### config.mk
export PLATFORM = asap7
export DESIGN_NAME = uart_rx_flat
export DESIGN_NICKNAME = d
export VERILOG_FILES = /design/src/rtl/uart_rx_if.sv /design/src/rtl/uart_rx.sv /design/src/flat_wrapper.sv
export SDC_FILE = /design/constraint.sdc
export NUM_CORES = 1
export LEC_CHECK = 0
export BUFFER_PORTS_ARGS = -buffer_cell BUFx2_ASAP7_75t_R
export CORE_UTILIZATION = 54
export CORNER = WC
export CTS_CLUSTER_SIZE = 8
export DETAILED_ROUTE_END_ITERATION = 12
export GPL_ROUTABILITY_DRIVEN = 0
export PLACE_DENSITY = 0.76
export SYNTH_ARGS = -nofsm -noshare
export SYNTH_HDL_FRONTEND = slang
export SYNTH_SLANG_ARGS = --single-unit
export TNS_END_PERCENT = 100
### constraint.sdc
# times in ps, capacitances in fF
create_clock -name clock -period 600 [get_ports clock]
set_input_delay 0 -clock clock [delete_from_list [all_inputs] [get_ports clock]]
set_output_delay 0 -clock clock [all_outputs]
set_load 2 [all_outputs]
### src/rtl/uart_rx_if.sv
// Host-side bundle of the UART receiver: serial line in, read strobe,
// received byte and status flags out.
interface uart_rx_if;
   logic       rx;
   logic       rd_en;
   logic [7:0] rx_data;
   logic       rx_ready;
   logic       overrun;
   logic       frame_err;
   logic       busy;

   modport slave (
      input  rx, rd_en,
      output rx_data, rx_ready, overrun, frame_err, busy
   );

   modport master (
      output rx, rd_en,
      input  rx_data, rx_ready, overrun, frame_err, busy
   );
endinterface

### src/rtl/uart_rx.sv
// 8N1 UART receiver with mid-bit sampling, glitch rejection on the start bit,
// a single holding register and ready/overrun/framing-error status.
//
// state       | meaning
// ------------+-------------------------------------------------------------
// S_IDLE      | line idle, waiting for rx_s low
// S_START     | half a bit into the start bit, confirm it is still low
// S_DATA      | sampling 8 data bits LSB first at mid-bit
// S_STOP      | sampling the stop bit, commit byte or flag framing error
// S_WAIT_IDLE | stop bit was low (break); wait for the line to return high
module uart_rx #(
   parameter int CLKS_PER_BIT = 16
) (
   input logic clock,
   input logic reset,
   uart_rx_if.slave bus
);

   localparam int CW = (CLKS_PER_BIT > 1) ? $clog2(CLKS_PER_BIT) : 1;
   localparam logic [CW-1:0] HALF_M1 = CW'(CLKS_PER_BIT / 2 - 1);
   localparam logic [CW-1:0] LAST    = CW'(CLKS_PER_BIT - 1);

   typedef enum logic [2:0] {
      S_IDLE,
      S_START,
      S_DATA,
      S_STOP,
      S_WAIT_IDLE
   } state_t;

   state_t          state_q, state_d;
   logic [CW-1:0]   cnt_q, cnt_d;
   logic [2:0]      bit_idx_q, bit_idx_d;
   logic [7:0]      shift_q, shift_d;
   logic [7:0]      rx_data_q, rx_data_d;
   logic            rx_ready_q, rx_ready_d;
   logic            overrun_q, overrun_d;
   logic            frame_err_q, frame_err_d;
   logic            sync1_q, sync1_d;
   logic            sync2_q, sync2_d;
   logic            rx_s;

   assign rx_s = sync2_q;

   always_ff @(posedge clock) begin
      if (reset) begin
         state_q     <= S_IDLE;
         cnt_q       <= '0;
         bit_idx_q   <= '0;
         shift_q     <= '0;
         rx_data_q   <= '0;
         rx_ready_q  <= 1'b0;
         overrun_q   <= 1'b0;
         frame_err_q <= 1'b0;
         sync1_q     <= 1'b1;
         sync2_q     <= 1'b1;
      end else begin
         state_q     <= state_d;
         cnt_q       <= cnt_d;
         bit_idx_q   <= bit_idx_d;
         shift_q     <= shift_d;
         rx_data_q   <= rx_data_d;
         rx_ready_q  <= rx_ready_d;
         overrun_q   <= overrun_d;
         frame_err_q <= frame_err_d;
         sync1_q     <= sync1_d;
         sync2_q     <= sync2_d;
      end
   end

   always_comb begin
      state_d     = state_q;
      cnt_d       = cnt_q;
      bit_idx_d   = bit_idx_q;
      shift_d     = shift_q;
      rx_data_d   = rx_data_q;
      rx_ready_d  = rx_ready_q & ~bus.rd_en;
      overrun_d   = overrun_q & ~bus.rd_en;
      frame_err_d = 1'b0;
      sync1_d     = bus.rx;
      sync2_d     = sync1_q;

      case (state_q)
         S_IDLE: begin
            if (!rx_s) begin
               state_d = S_START;
               cnt_d   = '0;
            end
         end
         S_START: begin
            if (cnt_q == HALF_M1) begin
               cnt_d = '0;
               if (!rx_s) begin
                  state_d   = S_DATA;
                  bit_idx_d = '0;
               end else begin
                  state_d = S_IDLE;
               end
            end else begin
               cnt_d = cnt_q + 1'b1;
            end
         end
         S_DATA: begin
            if (cnt_q == LAST) begin
               cnt_d              = '0;
               shift_d[bit_idx_q] = rx_s;
               bit_idx_d          = bit_idx_q + 3'd1;
               if (bit_idx_q == 3'd7) state_d = S_STOP;
            end else begin
               cnt_d = cnt_q + 1'b1;
            end
         end
         S_STOP: begin
            if (cnt_q == LAST) begin
               cnt_d = '0;
               if (rx_s) begin
                  rx_data_d  = shift_q;
                  rx_ready_d = 1'b1;
                  // a read on the same edge consumes the old byte, so no overrun
                  if (rx_ready_q && !bus.rd_en) overrun_d = 1'b1;
                  state_d = S_IDLE;
               end else begin
                  frame_err_d = 1'b1;
                  state_d     = S_WAIT_IDLE;
               end
            end else begin
               cnt_d = cnt_q + 1'b1;
            end
         end
         S_WAIT_IDLE: begin
            if (rx_s) state_d = S_IDLE;
         end
         default: state_d = S_IDLE;
      endcase
   end

   assign bus.rx_data   = rx_data_q;
   assign bus.rx_ready  = rx_ready_q;
   assign bus.overrun   = overrun_q;
   assign bus.frame_err = frame_err_q;
   assign bus.busy      = (state_q != S_IDLE);

endmodule

### src/flat_wrapper.sv
// flat-port wrapper written by rule: the top's interface ports become plain ports
module uart_rx_flat 
#(
   parameter int CLKS_PER_BIT = 16
)
  (clock, reset, bus_rx, bus_rd_en, bus_rx_data, bus_rx_ready, bus_overrun, bus_frame_err, bus_busy);
  uart_rx_if bus_i ();
  input logic clock;
  input logic reset;
  input wire logic [$bits(bus_i.rx)-1:0] bus_rx;
  input wire logic [$bits(bus_i.rd_en)-1:0] bus_rd_en;
  output wire logic [$bits(bus_i.rx_data)-1:0] bus_rx_data;
  output wire logic [$bits(bus_i.rx_ready)-1:0] bus_rx_ready;
  output wire logic [$bits(bus_i.overrun)-1:0] bus_overrun;
  output wire logic [$bits(bus_i.frame_err)-1:0] bus_frame_err;
  output wire logic [$bits(bus_i.busy)-1:0] bus_busy;
  assign bus_i.rx = bus_rx;
  assign bus_i.rd_en = bus_rd_en;
  assign bus_rx_data = bus_i.rx_data;
  assign bus_rx_ready = bus_i.rx_ready;
  assign bus_overrun = bus_i.overrun;
  assign bus_frame_err = bus_i.frame_err;
  assign bus_busy = bus_i.busy;
  uart_rx #(.CLKS_PER_BIT(CLKS_PER_BIT)) u_core (.clock(clock), .reset(reset), .bus(bus_i));
endmodule
==> flow_metrics.env, run 1 <==
export IMPL_status="finished, final reports clean"
export IMPL_worstSetupEndpointType="flop"
export IMPL_tightest_slew_ps=208.1
export IMPL_synth_area_leader_cell="DFFHQNx1"
export IMPL_vias=1614
export IMPL_cts_resized=0
export IMPL_vias_per_cell=6.329
export IMPL_hpwl_um=257.7
export IMPL_regToRegStartpoint="u_core.cnt_q[0]"
export IMPL_avgSynthCellArea_sq_um=0.1216
export IMPL_clk_path_buf_depth=2
export IMPL_synthDistinctLibCells=29
export IMPL_yosys_area_share_adder=0
export IMPL_drv_slew=0
export IMPL_min_period_ps=489.5
export IMPL_crit_arrival_ps=549
export IMPL_rsz0062_at_grt="false"
export IMPL_ys_flop_type="DFFHQNx1"
export IMPL_clk_latency_ps=78
export IMPL_initial_utilization=0.5584
export IMPL_clock_sinks=31
export IMPL_synth_comb_area_leader="simple AND/OR/NAND/NOR gates"
export IMPL_cp_max_fo=11
export IMPL_p_leak_nw=335.9
export IMPL_wl_per_cell_um=1.475
export IMPL_syn_instance_count=196
export IMPL_path_clk_slew_ps=49
export IMPL_finalWirelength_um=376
export IMPL_fin_setup_tns_ps=0
export IMPL_cp_endpoint="u_core.bus.overrun"
export IMPL_max_clock_freq_ghz=2.043
export IMPL_most_common_layout_cells="BUFx2, DFFHQNx1, INVx1"
export IMPL_p_seq_frac=0.565
export IMPL_portBuffers=15
export IMPL_synthTopCellsByArea="DFFHQNx1, OA211x2, BUFx2"
export IMPL_setup_viol=0
export IMPL_r2r_end="u_core.bus.overrun"
export IMPL_cts_tree="done"
export IMPL_hold_viol_final=0
export IMPL_power_frac_clock=0.365
export IMPL_fp_row_count=24
export IMPL_syn_nets=200
export IMPL_gr_total_overflow=0
export IMPL_p_per_area_nw_per_um2=3342
export IMPL_synth_compound_area_frac=0.1884
export IMPL_drv_cap=0
export IMPL_track_usage=0.06667
export IMPL_swShare=0.2384
export IMPL_synth_seq_cells=31
export IMPL_grt_pass1_wl_um=652
export IMPL_r2r_cells=6
export IMPL_coreArea_sq_um=42.69
export IMPL_critPathLaunchType="flop"
export IMPL_yosys_warnings=1
export IMPL_switchingPower_uw=20.78
export IMPL_grt_max_degree=24
export IMPL_final_common_cell="BUFx2"
export IMPL_p_int_uw=66.06
export IMPL_drive_gt1_frac=0.3720
export IMPL_h_tree_depth=2
export IMPL_crit_start="u_core.cnt_q[0]"
export IMPL_hold_class="in -> reg"
export IMPL_worst_endpoint_required_ps=660
export IMPL_finalCritPeriodShare=0.8158
export IMPL_dieWidth_um=8.644
export IMPL_path_class="reg -> reg"
export IMPL_nets=210
export IMPL_drt_iter0_drc=54
export IMPL_netlist_area_leader_share=0.3792
export IMPL_slew_headroom=0.3498
export IMPL_power_total_uw=87.18
export IMPL_synthSimpleGateAreaFrac=0.2875
export IMPL_numCtsBuffers=5
export IMPL_ant_nets=0
export IMPL_syn_area_sq_um=23.84
export IMPL_cts_root_buffer_cell="BUFx2"
export IMPL_grt_pass1_vias=1551
export IMPL_drc_errors=0
export IMPL_synth_xor_area_frac=0.006728
export IMPL_drtPass1Iterations=2
export IMPL_dieArea_sq_um=74.72
export IMPL_fill_cells=221
export IMPL_holdWs_ps=7.033
export IMPL_async_flop_share=0
export IMPL_rrSetupSlack_ps=111
export IMPL_yosysSeqAreaShare=0.3792
export IMPL_skew_ps=7.813
export IMPL_area_growth_pct=9.420
export IMPL_power_frac_comb=0.070
export IMPL_die_h_um=8.644
export IMPL_io_pins=16
export IMPL_antenna_cells=0
export IMPL_ir_worst_vdd_uv=853.8
-- critical path: stages (launching register included) --
cell	delay, ps
DFFHQNx1	119
OR4x1	76
OR5x1	128
OA21x2	60
OR3x1	45
BUFx2	32
INVx2	9
-- layer usage --
layer / track usage / routed length (um) / vias up
M4: 0.02450 / 33 / 14
M6: 0 / 0 / 0
M1: - / - / 675
M3: 0.1271 / 184 / 80
M2: 0.1467 / 146 / 845
M5: 0.02680 / 11 / 0
M7: 0 / 0 / -
-- timing repair --
action                                 CTS  global route
hold buffers                             9             1
endpoints found under the hold margin   11             1
setup buffers                            0             0
-- worst min path at each step --
stage / cells after the start / slack (ps) / endpoint / startpoint
finish: 5 / 7 / u_core.cnt_q[3] / reset
global route: 5 / 9 / u_core.cnt_q[2] / reset
CTS: 5 / 1 / u_core.bus.rx_ready / bus_rd_en
detailed placement: 3 / 39 / u_core.bus.overrun / bus_rd_en
global placement: 3 / 39 / u_core.bus.overrun / bus_rd_en
floorplan: 2 / 13 / u_core.bus.overrun / bus_rd_en
-- area by class of cell --
type	count	area, sq um	share of cell area
Multi-Input combinational cell	110	11.50	0.4410
Sequential cell	31	9.040	0.3466
Timing Repair Buffer	27	1.968	0.07546
Inverter	31	1.414	0.05422
Tap cell	48	1.400	0.05366
Clock buffer	7	0.6853	0.02627
Clock inverter	1	0.07290	0.002795
-- synth_stat cells (4+ instances only) --
library cell and number:
NOR2x1 8, OA211x2 18, INVx1 27, OR3x1 7
OR4x1 4, AND3x1 10, NAND2x1 17, BUFx2 21
AND4x1 9, INVx2 4, OA21x2 8, AND2x2 4
AO21x1 8, DFFHQNx1 31
-- flip-flops by register name, indices dropped and copies added, names as in the netlist --
signal and count:
u_core.cnt_q 4, u_core.bus.rx_data 8, u_core.bus.rx_ready 1, u_core.rx_s 1
u_core.shift_q 8, u_core.bus.overrun 1, u_core.bit_idx_q 3, u_core.state_q 3
u_core.sync1_q 1, u_core.bus.frame_err 1
-- power by group through the flow --
stage / sequential, mW / clock (mW) / combinational (mW)
2_1_floorplan: 0.0507 / 0 / 0.00535
3_3_place_gp: 0.0513 / 0 / 0.00524
3_5_place_dp: 0.0513 / 0 / 0.00532
4_1_cts: 0.0492 / 0.0321 / 0.00602
5_1_grt: 0.0492 / 0.0336 / 0.00640
6_report: 0.0492 / 0.0318 / 0.00610
-- cells by family (layout without fill, tap and decap cells) --
kind of cell           after synthesis  in the layout
AND/OR/NAND/NOR                     69             69
AO/OA/AOI/OAI                       40             40
buffers and inverters               55             66
XOR/XNOR                             1              1
flip-flops                          31             31
-- per-stage QoR --
step	instances	cell area, sq um	setup WS, ps	utilization
6_report	255	26.08	110.5	0.6110
5_1_grt	255	26.08	99.38	0.6110
4_1_cts	254	26.01	111.2	0.6093
3_5_place_dp	237	24.60	140.8	0.5762
3_3_place_gp	237	24.60	147.5	0.5762
2_1_floorplan	196	23.84	182.8	-
(Power assumes the default switching activity.)
==> inputs of run 2 (changes only) <==
Settings changed: CORE_UTILIZATION 54 to 53, PLACE_DENSITY 0.76 to 0.78.
Clock period 600 ps to 436 ps, I/O delays scaled along.
==> flow_metrics.env, run 2 (same netlist as run 1, synthesis figures left out) <==
export IMPL_status="finished, final reports clean"
export IMPL_drc_errors=0
export IMPL_die_h_um=8.706
export IMPL_track_usage=0.06998
export IMPL_worstSetupEndpointType="flop"
export IMPL_power_total_uw=135.4
export IMPL_wl_m2_um=153
export IMPL_gr_total_overflow=0
export IMPL_skew_ps=8.672
export IMPL_drive_gt1_frac=0.4009
export IMPL_grtUsagem3=0.1451
export IMPL_cp_slowest_stage_delay_ps=106
export IMPL_vias=1658
export IMPL_crit_buf_inv=1
export IMPL_crit_chain="OR4x1, OR5x1, BUFx2, NAND2x1, OA211x2"
export IMPL_cts_resized=0
export IMPL_max_clock_freq_ghz=2.412
export IMPL_drv_cap=0
export IMPL_dpl_cell_count=248
export IMPL_drtPass1Iterations=3
export IMPL_grt_busiest_layer="M3"
export IMPL_path_clk_slew_ps=46
export IMPL_regToRegStartpoint="u_core.cnt_q[1]"
export IMPL_hold_buffers=9
export IMPL_slew_headroom=0.3618
export IMPL_clk_latency_ps=77
export IMPL_crit_start="u_core.cnt_q[1]"
export IMPL_cts_root_buffer_cell="BUFx2"
export IMPL_ant_nets=0
export IMPL_post_cts_repair_setup_buffers=0
export IMPL_wl_m4_um=28
export IMPL_antenna_cells=0
export IMPL_m4_usage=0.02215
export IMPL_hold_viol_final=0
export IMPL_numCtsBuffers=5
export IMPL_worst_endpoint_required_ps=490
export IMPL_p_leak_nw=359.8
export IMPL_fin_cells=265
export IMPL_rrSetupSlack_ps=21
export IMPL_cts_tree="done"
export IMPL_crit_slowest_cell="DFFHQNx1"
export IMPL_clock_sinks=31
export IMPL_p_per_area_nw_per_um2=4990
export IMPL_io_pins=16
export IMPL_fin_setup_tns_ps=0
export IMPL_m3WireLength_um=205
export IMPL_holdWs_ps=8.384
export IMPL_vias_per_cell=6.257
export IMPL_ir_worst_vdd_uv=1583
export IMPL_tightest_slew_ps=204.2
export IMPL_rsz0062_at_grt="false"
export IMPL_nets=220
export IMPL_fin_area_sq_um=27.13
export IMPL_final_common_cell="BUFx2"
export IMPL_hold_class="in -> reg"
export IMPL_fp_row_count=24
export IMPL_initial_utilization=0.5539
export IMPL_grt_max_degree=24
export IMPL_grt_pass1_vias=1626
export IMPL_grt_use_m2=0.1426
export IMPL_finalCritPeriodShare=0.9509
export IMPL_drt_iter0_drc=49
export IMPL_coreArea_sq_um=43.04
export IMPL_dieArea_sq_um=75.79
export IMPL_grt_pass1_wl_um=690
export IMPL_path_class="reg -> reg"
export IMPL_critPathLaunchType="flop"
export IMPL_finalWirelength_um=400
export IMPL_wl_per_cell_um=1.509
export IMPL_most_common_layout_cells="BUFx2, DFFHQNx1, INVx1"
export IMPL_drv_slew=0
export IMPL_dieWidth_um=8.706
export IMPL_critical_path_top_delay_family="simple AND/OR/NAND/NOR gates"
export IMPL_hpwl_um=286.5
export IMPL_clk_path_buf_depth=2
export IMPL_portBuffers=15
export IMPL_place_area_sq_um=25.40
export IMPL_worstHoldStart="reset"
export IMPL_crit_arrival_ps=469
export IMPL_h_tree_depth=2
export IMPL_setup_viol=0
export IMPL_cp_max_fo=5
export IMPL_area_growth_pct=13.82
export IMPL_min_period_ps=414.6
==> run 2: changes by cell type in the layout (fill, tap and decap cells not counted), sizes merged <==
cell  previous run  this run
BUF             34        45
INV             32        31
==> run 2: per-layer routing <==
layer | vias up | share of wire
M2 | 881 | 0.38
M5 | 0 | 0.030
M4 | 14 | 0.070
M6 | 0 | 0
M3 | 68 | 0.51
M7 | - | 0
M1 | 695 | -
==> run 2: path summary, 6_finish.rpt <==
kind	to	cells past startpoint
worst min-delay path	u_core.bus.overrun	5
worst max register to register	u_core.bus.rx_data[5]	5
worst max-delay path	u_core.bus.rx_data[5]	5
worst min register to register	u_core.rx_s	1
==> run 2: layout make-up <==
type	instances	area, sq um
inverters	31	1.414
repair buffers	37	2.697
clock buffers	8	1.079
fillers	240	15.91
well taps	48	1.400
multi-input cells	110	11.50
flip-flops and latches	31	9.040
==> run 2: per-stage QoR <==
| step | worst slack, ps | utilization |
|---|---|---|
| global placement | 33.86 | 0.5901 |
| CTS | 22.57 | 0.6304 |
| finish | 21.42 | 0.6304 |
| detailed placement | 28.39 | 0.5901 |
| global route | 12.36 | 0.6304 |
| floorplan | 18.76 | - |
==> run 2: tightest hold or removal path, delay by kind of cell <==
| kind | cells | cell delay, ps |
|---|---|---|
| buffers and inverters | 4 | 84 |
| and+or+nand+nor | 1 | 28 |
==> run 2: where the power goes <==
part	switching (mW)	internal, mW
Sequential	0.000856	0.0664
Combinational	0.00479	0.00419
Clock	0.0225	0.0363
